`src/rtl/ula_pkg.sv`:
```
// ula_pkg: shared widths, opcodes, instruction fields, FSM states and sign extension
package ula_pkg;
  localparam int DATA_W = 16;
  localparam int NREGS = 8;
  localparam int IMM_W = 7;
  localparam int AW = 3;
  localparam int OP_LSB = 13;
  localparam int RD_LSB = 10;
  localparam int RS1_LSB = 7;
  localparam int RS2_LSB = 4;
  localparam logic [2:0] OP_LOAD = 3'd0;
  localparam logic [2:0] OP_ADD = 3'd1;
  localparam logic [2:0] OP_ADDI = 3'd2;
  localparam logic [2:0] OP_SUB = 3'd3;
  localparam logic [2:0] OP_SUBI = 3'd4;
  localparam logic [2:0] OP_MUL = 3'd5;
  localparam logic [2:0] OP_CLEAR = 3'd6;
  localparam logic [2:0] OP_DISPLAY = 3'd7;
  typedef enum logic [2:0] {S_IDLE, S_READ, S_EXEC, S_WB, S_CLR, S_DISP} state_t;
  function automatic logic [DATA_W-1:0] sext(input logic [IMM_W-1:0] imm);
    return {{(DATA_W-IMM_W){imm[IMM_W-1]}}, imm};
  endfunction
endpackage

```
`src/rtl/regfile_8x16.sv`:
```
// regfile_8x16: two async read ports, one sync write port, sync clear-all and single-entry clear
module regfile_8x16 import ula_pkg::*; (
  input  logic              clk,
  input  logic              rst,
  input  logic [AW-1:0]     ra1,
  input  logic [AW-1:0]     ra2,
  output logic [DATA_W-1:0] rd1,
  output logic [DATA_W-1:0] rd2,
  input  logic              we,
  input  logic [AW-1:0]     wa,
  input  logic [DATA_W-1:0] wd,
  input  logic              clr,
  input  logic [AW-1:0]     clr_addr
);
  logic [DATA_W-1:0] mem_q [NREGS];
  assign rd1 = mem_q[ra1];
  assign rd2 = mem_q[ra2];
  always_ff @(posedge clk) begin
    if (rst) begin
      for (int i = 0; i < NREGS; i++) mem_q[i] <= '0;
    end else if (clr) begin
      mem_q[clr_addr] <= '0;
    end else if (we) begin
      mem_q[wa] <= wd;
    end
  end
endmodule

```
`src/rtl/ula_ctrl.sv`:
```
// ula_ctrl: instruction sequencer driving an external ALU and owning an 8x16 register file
module ula_ctrl import ula_pkg::*; (
  input  logic              clk,
  input  logic              rst,
  input  logic [15:0]       instr,
  input  logic              instr_valid,
  output logic              instr_ready,
  output logic [DATA_W-1:0] alu_a,
  output logic [DATA_W-1:0] alu_b,
  output logic [2:0]        alu_param,
  input  logic [DATA_W-1:0] alu_s,
  output logic              busy,
  output logic              done,
  output logic [DATA_W-1:0] disp_value,
  output logic              disp_valid
);
  state_t state_q, state_d;
  logic [15:0] instr_q, instr_d;
  logic [DATA_W-1:0] alu_a_q, alu_a_d, alu_b_q, alu_b_d, res_q, res_d, disp_value_q, disp_value_d;
  logic [2:0] alu_param_q, alu_param_d, cnt_q, cnt_d;
  logic done_q, done_d, disp_valid_q, disp_valid_d;
  logic [2:0] op, rd, rs1, rs2, in_op;
  logic [IMM_W-1:0] imm;
  logic rtype;
  logic [AW-1:0] ra1;
  logic [DATA_W-1:0] rd1, rd2;
  assign op = instr_q[OP_LSB +: 3];
  assign rd = instr_q[RD_LSB +: 3];
  assign rs1 = instr_q[RS1_LSB +: 3];
  assign rs2 = instr_q[RS2_LSB +: 3];
  assign imm = instr_q[IMM_W-1:0];
  assign in_op = instr[OP_LSB +: 3];
  assign rtype = op == OP_ADD || op == OP_SUB || op == OP_MUL;
  assign ra1 = state_q == S_IDLE ? instr[RD_LSB +: 3] : rs1;
  regfile_8x16 u_rf (
    .clk(clk), .rst(rst), .ra1(ra1), .ra2(rs2), .rd1(rd1), .rd2(rd2),
    .we(state_q == S_WB), .wa(rd), .wd(res_q),
    .clr(state_q == S_CLR), .clr_addr(cnt_q)
  );
  always_comb begin
    state_d = state_q;
    instr_d = instr_q;
    alu_a_d = alu_a_q;
    alu_b_d = alu_b_q;
    alu_param_d = alu_param_q;
    res_d = res_q;
    cnt_d = cnt_q;
    disp_value_d = disp_value_q;
    done_d = 1'b0;
    disp_valid_d = 1'b0;
    case (state_q)
      S_IDLE: if (instr_valid) begin
        instr_d = instr;
        cnt_d = '0;
        state_d = in_op == OP_CLEAR ? S_CLR : in_op == OP_DISPLAY ? S_DISP : S_READ;
        if (in_op == OP_DISPLAY) begin
          disp_value_d = rd1;
          disp_valid_d = 1'b1;
          done_d = 1'b1;
        end
      end
      S_READ: begin
        alu_a_d = rd1;
        alu_b_d = rtype ? rd2 : sext(imm);
        alu_param_d = op;
        state_d = S_EXEC;
      end
      S_EXEC: begin
        res_d = op == OP_LOAD ? sext(imm) : alu_s;
        done_d = 1'b1;
        state_d = S_WB;
      end
      S_CLR: begin
        cnt_d = cnt_q + 3'd1;
        done_d = cnt_q == 3'(NREGS-2);
        state_d = cnt_q == 3'(NREGS-1) ? S_IDLE : S_CLR;
      end
      default: state_d = S_IDLE;
    endcase
  end
  always_ff @(posedge clk) begin
    if (rst) begin
      state_q <= S_IDLE;
      instr_q <= '0;
      alu_a_q <= '0;
      alu_b_q <= '0;
      alu_param_q <= '0;
      res_q <= '0;
      cnt_q <= '0;
      disp_value_q <= '0;
      done_q <= 1'b0;
      disp_valid_q <= 1'b0;
    end else begin
      state_q <= state_d;
      instr_q <= instr_d;
      alu_a_q <= alu_a_d;
      alu_b_q <= alu_b_d;
      alu_param_q <= alu_param_d;
      res_q <= res_d;
      cnt_q <= cnt_d;
      disp_value_q <= disp_value_d;
      done_q <= done_d;
      disp_valid_q <= disp_valid_d;
    end
  end
  assign instr_ready = state_q == S_IDLE;
  assign busy = state_q != S_IDLE;
  assign alu_a = alu_a_q;
  assign alu_b = alu_b_q;
  assign alu_param = alu_param_q;
  assign done = done_q;
  assign disp_value = disp_value_q;
  assign disp_valid = disp_valid_q;
endmodule

```
`config.mk`:
```
export PLATFORM = asap7
export DESIGN_NAME = ula_ctrl
export DESIGN_NICKNAME = d
export VERILOG_FILES = /design/src/rtl/ula_pkg.sv /design/src/rtl/regfile_8x16.sv /design/src/rtl/ula_ctrl.sv
export SDC_FILE = /design/constraint.sdc
export NUM_CORES = 1
export LEC_CHECK = 0
export BUFFER_PORTS_ARGS = -buffer_cell BUFx2_ASAP7_75t_R
export CORE_MARGIN = 1
export CORE_UTILIZATION = 45
export CORNER = BC
export DETAILED_ROUTE_END_ITERATION = 12
export HOLD_SLACK_MARGIN = 10.0
export PLACE_DENSITY = 0.61
export RECOVER_POWER = 25
export SETUP_SLACK_MARGIN = 15.0
export SYNTH_ARGS = -nofsm -noshare
export SYNTH_HDL_FRONTEND = slang
export SYNTH_SLANG_ARGS = --single-unit
```
`constraint.sdc`:
```
# times in ps, capacitances in fF
create_clock -name clk -period 230 [get_ports clk]
set_input_delay 11.5 -clock clk [delete_from_list [all_inputs] [get_ports clk]]
set_output_delay 11.5 -clock clk [all_outputs]
set_load 1 [all_outputs]
```
==> results of run 1 <==
-- routing by layer --
layer,GRT usage,vias to the layer above
M1,-,6538
M2,0.3111,9773
M3,0.2826,1339
M4,0.02908,140
M5,0.02604,7
M6,0,7
M7,0.001156,-
-- through the flow --
stage	hold WS (ps)	instances
floorplan	22.58	1698
global placement	33.96	1882
detailed placement	34.12	1882
CTS	10.00	2131
global route	11.20	2157
finish	13.57	2157
-- worst min-delay path, delay by kind of cell --
family	cells	cell delay (ps)
buffers and inverters	5	78
AOI/OAI and AO/OA	1	10
-- power by group through the flow --
stage	clock network (mW)	registers [mW]	logic, mW
6_report	1.26	1.65	1.62
5_1_grt	1.32	1.66	1.67
4_1_cts	1.26	1.65	1.55
3_5_place_dp	0	1.69	1.36
3_3_place_gp	0	1.69	1.36
2_1_floorplan	0	1.68	1.12
-- what timing repair did --
item | 4_1_cts | 5_1_grt
hold buffers | 161 | 0
pin swaps | 43 | 58
hold endpoints to repair | 84 | 0
cloned | 17 | 4
endpoints found under the setup margin | 157 | 167
gates resized for setup | 81 | 27
setup buffers | 20 | 22
-- cells in the mapped netlist, types with 6 or more instances --
library cell    n  share of area
AND3x1         86          0.037
AND5x1          7         0.0041
AO21x1        124          0.054
AO21x2         11         0.0056
AO22x1         16          0.010
AO31x2          8         0.0093
AO32x1         16         0.0093
AOI211x1        6         0.0052
AOI21x1         6         0.0035
BUFx2         132          0.048
BUFx3          19         0.0083
BUFx6f          8         0.0058
DFFHQNx1      222           0.32
INVx1         195          0.042
NAND2x1       221          0.096
NOR2x1         57          0.025
OA211x2       268           0.16
OA21x2         98          0.050
OA31x2         15          0.016
OAI21x1        41          0.024
OR3x1         102          0.044
OR4x1           6         0.0030
-- state kept, by name, summed over array words and instances, names as in the netlist, 3 cells and up, named ones only --
| name | cells |
|---|---|
| instr_q | 16 |
| cnt_q | 3 |
| alu_a | 16 |
| state_q | 3 |
| u_rf.mem_q | 128 |
| res_q | 16 |
| alu_param | 3 |
| disp_value | 16 |
| alu_b | 16 |
-- area by class of cell --
| cell class | count | area (µm²) |
|---|---|---|
| flip-flops and latches | 222 | 64.79 |
| inverters | 197 | 8.733 |
| clock buffers | 50 | 6.765 |
| well taps | 156 | 4.549 |
| repair buffers | 410 | 38.49 |
| clock inverters | 1 | 0.07290 |
| multi-input cells | 1121 | 116.9 |
| fillers | 2356 | 204.4 |
-- logic make-up after synthesis --
group / Yosys count / synth area share
AOI/OAI and AO/OA: 614 / 0.3456
xor gates and xnor gates: 1 / 0.0007964
buffers and inverters: 358 / 0.1074
DFF: 222 / 0.3215
and+or+nand+nor: 503 / 0.2247
-- worst max-delay path by stage --
stage | to | slack [ps] | cells after the start
floorplan | u_rf.mem_q[5][12] | 13 | 6
global placement | u_rf.mem_q[2][11] | 5 | 7
detailed placement | alu_a[5] | 2 | 8
CTS | u_rf.mem_q[1][13] | 5 | 7
global route | disp_value[14] | -2 | 9
finish | alu_a[10] | 3 | 8
==> impl_metrics.env, run 1 <==
export IMPL_cts_made_buffers=28
export IMPL_final_setup_tns_ps=0
export IMPL_die_y_um=23.15
export IMPL_seq_area_frac_synth=0.3215
export IMPL_async_reset_ff_frac=0
export IMPL_synth_distinct_cells=38
export IMPL_grt_ovfl_total=0
export IMPL_p_sw_mw=1.410
export IMPL_num_rows=78
export IMPL_synthesis_area_um2=201.4
export IMPL_synth_main_ff_cell="DFFHQNx1"
export IMPL_drt_m2_wl_um=2259
export IMPL_finalMaxSlewViolations=0
export IMPL_clock_sinks=222
export IMPL_internal_power_mw=3.125
export IMPL_min_period_ps=227.4
export IMPL_cp_required_ps=296
export IMPL_initial_utilization=0.4529
export IMPL_fp_coreArea_um2=444.7
export IMPL_io_buffer_count=89
export IMPL_placed_cell_area_um2=210.8
export IMPL_yosysWarnings=1
export IMPL_ioPinCount=90
export IMPL_power_leakage_nw=174.6
export IMPL_wl_m3_um=3067
export IMPL_grt_pass1_wl_um=8906
export IMPL_clk_pin_slew_ps=12
export IMPL_min_path_cells=6
export IMPL_p_total_mw=4.535
export IMPL_status="finished clean"
export IMPL_syn_nets=1733
export IMPL_min_from="rst"
export IMPL_critPathLaunch="state_q[2]"
export IMPL_cap_violations=0
export IMPL_setup_ws_ps=2.585
export IMPL_setup_viol=0
export IMPL_timing_final_crit_share=0.9888
export IMPL_detailed_place_hpwl_um=3858
export IMPL_die_x_um=23.15
export IMPL_clock_skew_ps=6.134
export IMPL_vias=17800
export IMPL_crit_path_cell_trace="AND3x4 -> INVx6 -> BUFx12f -> BUFx12f -> AOI21x1 -> BUFx6f -> AND3x1 -> OA31x2"
export IMPL_final_cell_mix="268 x OA211x2, 265 x BUFx2, 220 x NAND2x1, 220 x DFFHQNx1, 194 x INVx1"
export IMPL_startpoint_type="flip-flop"
export IMPL_rsz0062_at_grt="true"
export IMPL_rr_worst_depth=8
export IMPL_endpoint_kind="flip-flop"
export IMPL_r2r_start="state_q[2]"
export IMPL_die_area_um2=536.1
export IMPL_fin_util=0.5403
export IMPL_firstDrtPassIters=4
export IMPL_drc=0
export IMPL_worstSetupPathType="reg2reg"
export IMPL_gp_congestion=0.6009
export IMPL_critical_path_max_fanout=13
export IMPL_grt_total_usage=0.1343
export IMPL_grt_max_degree=79
export IMPL_fin_area_um2=240.3
export IMPL_wl_m4_um=747
export IMPL_arrival_ps=293
export IMPL_hold_end="cnt_q[2]"
export IMPL_clkLatencyLatePin_ps=78
export IMPL_cts_tree="done"
export IMPL_critical_path_max_stage_delay_ps=47
export IMPL_top_layer_used="M7"
export IMPL_drive_above_1_share=0.4558
export IMPL_tightestPinTransition_ps=249.2
export IMPL_root_buffer="BUFx4"
export IMPL_layout_commonest_cell="OA211x2"
export IMPL_routed_wl_um=6253
export IMPL_ff2ff_setup_slack_ps=3
export IMPL_viasPerCell=8.254
export IMPL_pre_cts_slack_ps=2.464
export IMPL_synth_seq_cells=222
export IMPL_htreeDepth=1
export IMPL_diodes=0
export IMPL_slew_headroom=0.2212
export IMPL_crit_family="buffers and inverters"
export IMPL_ir_drop_uv=6527
export IMPL_power_density_nw_per_um2=18880
export IMPL_p_sw_frac=0.3110
export IMPL_path_buf_inv=4
export IMPL_hold_viol_final=0
export IMPL_area_delta_synth_final_pct=19.31
export IMPL_syn_inst=1698
export IMPL_cpMaxStageDelayCell="DFFHQNx1"
export IMPL_share_clk_of_total_power=0.279
export IMPL_wl_per_cell_um=2.899
export IMPL_critical_path_most_common_cell="BUFx12f"
export IMPL_seqPwrFrac=0.365
export IMPL_clock_path_buffers=3
export IMPL_r2r_end="alu_a[10]"
export IMPL_fmax_ghz=4.397
export IMPL_postRouteAntennaNets=0
export IMPL_drt_iter0_markers=472
export IMPL_grt_pass1_vias=15180
export IMPL_hold_class="in2reg"
export IMPL_final_nets=2015
export IMPL_pwr_share_comb=0.357
export IMPL_syn_avg_cell_area_um2=0.1186
(Power assumes the default switching activity.)
==> run 2: changes to the inputs <==
- BUFFER_PORTS_ARGS: -buffer_cell BUFx2_ASAP7_75t_R -> not set
- DONT_BUFFER_PORTS: not set -> 1
- PLACE_DENSITY: 0.61 -> 0.67
- clock period: 230 -> 205 ps (I/O delays scaled with it)
==> impl_metrics.env, run 2 (synthesis gave the netlist of run 1 again) <==
export IMPL_status="finished with violations"
export IMPL_violations="setup timing"
export IMPL_path_buf_inv=2
export IMPL_hold_viol_final=0
export IMPL_crit_family="compound AO/OA/AOI/OAI gates"
export IMPL_slew_headroom=0.3665
export IMPL_layout_commonest_cell="OA211x2"
export IMPL_power_density_nw_per_um2=21320
export IMPL_rsz0062_at_grt="true"
export IMPL_critical_path_most_common_cell="BUFx6f"
export IMPL_grt_pass1_wl_um=8648
export IMPL_detailed_place_hpwl_um=3777
export IMPL_io_buffer_count=0
export IMPL_cap_violations=0
export IMPL_cts_made_buffers=28
export IMPL_critical_path_max_fanout=14
export IMPL_timing_final_crit_share=1.105
export IMPL_htreeDepth=1
export IMPL_drt_m2_wl_um=2111
export IMPL_ff2ff_setup_slack_ps=-22
export IMPL_register_area_um2=64.82
export IMPL_placed_cell_area_um2=210.0
export IMPL_fmax_ghz=4.413
export IMPL_arrival_ps=293
export IMPL_min_period_ps=226.6
export IMPL_crit_path_cell_trace="BUFx6f -> OR2x6 -> OR5x1 -> AO221x2 -> BUFx6f -> OAI21x1 -> OA21x2"
export IMPL_wl_m3_um=2859
export IMPL_root_buffer="BUFx4"
export IMPL_clk_pin_slew_ps=12
export IMPL_drive_above_1_share=0.4613
export IMPL_holdWs_ps=14.07
export IMPL_min_path_cells=7
export IMPL_postRouteAntennaNets=0
export IMPL_dp_cells=1835
export IMPL_hold_class="in2reg"
export IMPL_die_y_um=23.15
export IMPL_layout_cells_non_filler=2157
export IMPL_drc=0
export IMPL_n_fill_cell=2242
export IMPL_setup_ws_ps=-21.61
export IMPL_cts_tree="done"
export IMPL_die_area_um2=536.1
export IMPL_critical_path_max_stage_delay_ps=45
export IMPL_cpMaxStageDelayCell="DFFHQNx1"
export IMPL_clock_skew_ps=7.539
export IMPL_fp_coreArea_um2=444.7
export IMPL_grt_total_usage=0.1281
export IMPL_wl_m4_um=810
export IMPL_ioPinCount=90
export IMPL_grt_max_degree=127
export IMPL_worstSetupPathType="reg2reg"
export IMPL_diodes=0
export IMPL_firstDrtPassIters=4
export IMPL_gp_congestion=0.6089
export IMPL_fin_util=0.5526
export IMPL_hold_end="res_q[14]"
export IMPL_final_nets=2016
export IMPL_ir_drop_uv=8706
export IMPL_r2r_end="u_rf.mem_q[1][10]"
export IMPL_viasPerCell=8.199
export IMPL_initial_utilization=0.4529
export IMPL_grt_pass1_vias=15170
export IMPL_clock_sinks=222
export IMPL_num_rows=78
export IMPL_min_from="alu_s[14]"
export IMPL_area_delta_synth_final_pct=22.02
export IMPL_wl_per_cell_um=2.744
export IMPL_endpoint_kind="flip-flop"
export IMPL_clock_path_buffers=3
export IMPL_setup_viol=173
export IMPL_power_leakage_nw=183.9
export IMPL_final_setup_tns_ps=-2182
export IMPL_finalMaxSlewViolations=0
export IMPL_final_cell_mix="268 x OA211x2, 231 x BUFx2, 218 x DFFHQNx1"
export IMPL_cp_required_ps=272
export IMPL_rr_worst_depth=7
export IMPL_routed_wl_um=5918
export IMPL_fin_area_um2=245.7
export IMPL_multi_input_area_um2=116.9
export IMPL_clkLatencyLatePin_ps=79
export IMPL_startpoint_type="flip-flop"
export IMPL_r2r_start="state_q[0]"
export IMPL_drt_iter0_markers=450
export IMPL_vias=17690
export IMPL_grt_ovfl_total=0
export IMPL_largest_reg_flops=128
export IMPL_top_register="u_rf.mem_q"
export IMPL_tightestPinTransition_ps=202.7
export IMPL_die_x_um=23.15
export IMPL_top_layer_used="M7"
[run 2: worst max path at each step]
stage	from	endpoint	slack [ps]	cells past startpoint
3_3_place_gp	state_q[0]	u_rf.mem_q[0][1]	-19	7
3_5_place_dp	state_q[0]	u_rf.mem_q[0][1]	-22	7
5_1_grt	state_q[0]	disp_value[14]	-24	8
4_1_cts	state_q[0]	disp_value[15]	-16	8
6_report	state_q[0]	u_rf.mem_q[1][10]	-22	7
2_1_floorplan	state_q[0]	u_rf.mem_q[7][15]	-2	8
[run 2: layout make-up]
| cell class | count | share of cell area |
|---|---|---|
| clock inverters | 3 | 0.001899 |
| flip-flops and latches | 222 | 0.2638 |
| repair buffers | 410 | 0.1755 |
| inverters | 197 | 0.03572 |
| multi-input cells | 1121 | 0.4759 |
| well taps | 156 | 0.01851 |
| repair inverters | 1 | 0.0002967 |
| clock buffers | 47 | 0.02836 |
[run 2: worst register-to-register path, delay by kind of cell (launching register included)]
family / cells / stage delay (ps)
flip-flops: 1 / 45
AO/OA/AOI/OAI: 3 / 71
AND/OR/NAND/NOR: 2 / 56
buffers and inverters: 2 / 43
[run 2: per-layer routing]
| metal | vias up | track usage |
|---|---|---|
| M4 | 132 | 0.03785 |
| M5 | 2 | 0.01881 |
| M1 | 6540 | - |
| M2 | 9683 | 0.2998 |
| M3 | 1327 | 0.2643 |
| M7 | - | 0 |
| M6 | 2 | 0 |
[run 2: power breakdown]
part	leakage (nW)	total (mW)	internal [mW]	switching, mW
logic	141	1.89	0.997	0.895
clock network	6.05	1.49	0.853	0.641
registers	36.7	1.85	1.78	0.0685
total	184	5.24	3.63	1.61
[run 2: repair_timing]
action,4_1_cts,5_1_grt
hold endpoints to repair,177,9
endpoints found under the setup margin,180,185
hold buffers,211,9
setup buffers,20,10
cloned,20,2
pin swaps,92,83
[run 2: stage by stage]
step | total power, mW | worst slack, ps
6_report | 5.239 | -21.61
5_1_grt | 5.348 | -24.13
4_1_cts | 5.172 | -15.73
3_5_place_dp | 3.389 | -21.85
3_3_place_gp | 3.377 | -18.99
2_1_floorplan | 3.175 | -2.158
==> run 3: changes to the inputs <==
- CORE_UTILIZATION: 45 -> 33
- PLACE_DENSITY: 0.67 -> 0.54
==> impl_metrics.env, run 3 (synthesis gave the netlist of run 1 again) <==
export IMPL_n_fill_cell=2906
export IMPL_num_rows=91
export IMPL_finalMaxSlewViolations=0
export IMPL_fp_coreArea_um2=605.0
export IMPL_initial_utilization=0.3329
export IMPL_root_buffer="BUFx8"
export IMPL_die_area_um2=713.1
export IMPL_endpoint_kind="flip-flop"
export IMPL_r2r_start="state_q[0]"
export IMPL_layout_commonest_cell="OA211x2"
export IMPL_hold_class="in2reg"
export IMPL_drt_m2_wl_um=2581
export IMPL_r2r_end="disp_value[6]"
export IMPL_routed_wl_um=6497
export IMPL_drc=0
export IMPL_critPathLaunch="state_q[0]"
export IMPL_ioPinCount=90
export IMPL_drt_iter0_markers=393
export IMPL_viasPerCell=8.349
export IMPL_setup_ws_ps=-17.64
export IMPL_cts_tree="done"
export IMPL_detailed_place_hpwl_um=4151
export IMPL_postRouteAntennaNets=0
export IMPL_die_x_um=26.70
export IMPL_fmax_ghz=4.492
export IMPL_placed_cell_area_um2=211.1
export IMPL_gp_congestion=0.5751
export IMPL_grt_total_usage=0.1016
export IMPL_grt_pass1_wl_um=8910
export IMPL_rr_worst_depth=8
export IMPL_die_y_um=26.70
export IMPL_cap_violations=0
export IMPL_final_setup_tns_ps=-1273
export IMPL_startpoint_type="flip-flop"
export IMPL_clock_sinks=222
export IMPL_min_path_cells=7
export IMPL_top_register="u_rf.mem_q"
export IMPL_drive_above_1_share=0.4628
export IMPL_final_nets=1979
export IMPL_firstDrtPassIters=4
export IMPL_crit_path_end="disp_value[6]"
export IMPL_slew_headroom=0.1224
export IMPL_area_delta_synth_final_pct=22.42
export IMPL_critical_path_max_stage_delay_ps=43
export IMPL_power_leakage_nw=188.8
export IMPL_dp_cells=1869
export IMPL_critical_path_max_fanout=16
export IMPL_arrival_ps=282
export IMPL_clock_skew_ps=5.934
export IMPL_cp_required_ps=265
export IMPL_largest_reg_flops=128
export IMPL_violations="setup timing"
export IMPL_clkLatencyLatePin_ps=65
export IMPL_worstSetupPathType="reg2reg"
export IMPL_diodes=0
export IMPL_final_cell_mix="268 x OA211x2, 219 x DFFHQNx1, 202 x NAND2x1"
export IMPL_hold_viol_final=0
export IMPL_io_buffer_count=0
export IMPL_clock_path_buffers=3
export IMPL_wl_m4_um=682
export IMPL_fin_util=0.4075
export IMPL_timing_final_crit_share=1.086
export IMPL_rsz0062_at_grt="true"
export IMPL_pre_cts_slack_ps=-18.39
export IMPL_wl_m3_um=3110
export IMPL_vias=17810
export IMPL_layout_cells_non_filler=2133
export IMPL_setup_viol=155
export IMPL_fin_area_um2=246.5
export IMPL_critical_path_most_common_cell="BUFx6f"
export IMPL_crit_path_cell_trace="AND3x4 -> INVx6 -> BUFx6f -> AOI21x1 -> BUFx6f -> OR3x1 -> AO21x1 -> AO32x1"
export IMPL_grt_max_degree=127
export IMPL_status="finished with violations"
export IMPL_clk_pin_slew_ps=15
export IMPL_cts_made_buffers=14
export IMPL_grt_ovfl_total=0
export IMPL_ff2ff_setup_slack_ps=-18
export IMPL_ir_drop_uv=8240
export IMPL_wl_per_cell_um=3.046
export IMPL_min_period_ps=222.6
export IMPL_grt_pass1_vias=14550
export IMPL_power_density_nw_per_um2=20670
export IMPL_cpMaxStageDelayCell="DFFHQNx1"
export IMPL_htreeDepth=1
export IMPL_tightestPinTransition_ps=280.8
==> run 3: routing by layer <==
layer	GRT usage	vias up	share of wire
M5	0.01276	0	0.019
M7	0	-	0
M6	0	0	0
M1	-	6456	-
M4	0.01844	112	0.10
M3	0.2031	1287	0.48
M2	0.2581	9953	0.40
==> run 3: worst min-delay path by stage <==
stage | startpoint | endpoint
after floorplan | instr[0] | instr_q[0]
after global placement | instr[0] | instr_q[0]
after detailed placement | instr[0] | instr_q[0]
after CTS | alu_s[4] | res_q[4]
after global routing | instr[7] | instr_q[7]
final | alu_s[4] | res_q[4]
==> run 3: metrics by stage <==
stage	hold slack [ps]	power, mW
3_3_place_gp	21.42	3.388
5_1_grt	11.46	5.203
4_1_cts	10.15	4.957
2_1_floorplan	21.33	3.175
6_report	13.13	5.096
3_5_place_dp	21.49	3.393
==> run 3: area by class of cell <==
| cell class | count | area (µm²) | area share |
|---|---|---|---|
| multi-input cells | 1123 | 118.4 | 0.4802 |
| flip-flops and latches | 222 | 64.81 | 0.2629 |
| repair buffers | 385 | 43.24 | 0.1754 |
| inverters | 197 | 8.835 | 0.03584 |
| well taps | 182 | 5.307 | 0.02153 |
| clock buffers | 20 | 5.147 | 0.02088 |
| clock inverters | 3 | 0.7436 | 0.003016 |
| repair inverters | 1 | 0.07290 | 0.0002957 |
==> run 3: timing repair <==
action | in CTS | in global routing
pin swaps | 100 | 85
hold endpoints to repair | 124 | 11
hold buffers | 165 | 2
endpoints found under the setup margin | 189 | 190
gates cloned | 25 | 22
setup buffers | 13 | 13
==> run 3: power breakdown <==
group	leakage (nW)	total [mW]	internal [mW]	switching (mW)
Clock	5.30	1.35	0.707	0.642
Sequential	36.7	1.85	1.78	0.0724
Combinational	147	1.90	1.00	0.897
==> run 3: critical path, delay by kind of cell, from the launching register on <==
| family | cells | cell delay [ps] |
|---|---|---|
| buffers and inverters | 3 | 48 |
| DFF | 1 | 43 |
| AOI/OAI and AO/OA | 3 | 58 |
| and+or+nand+nor | 2 | 61 |
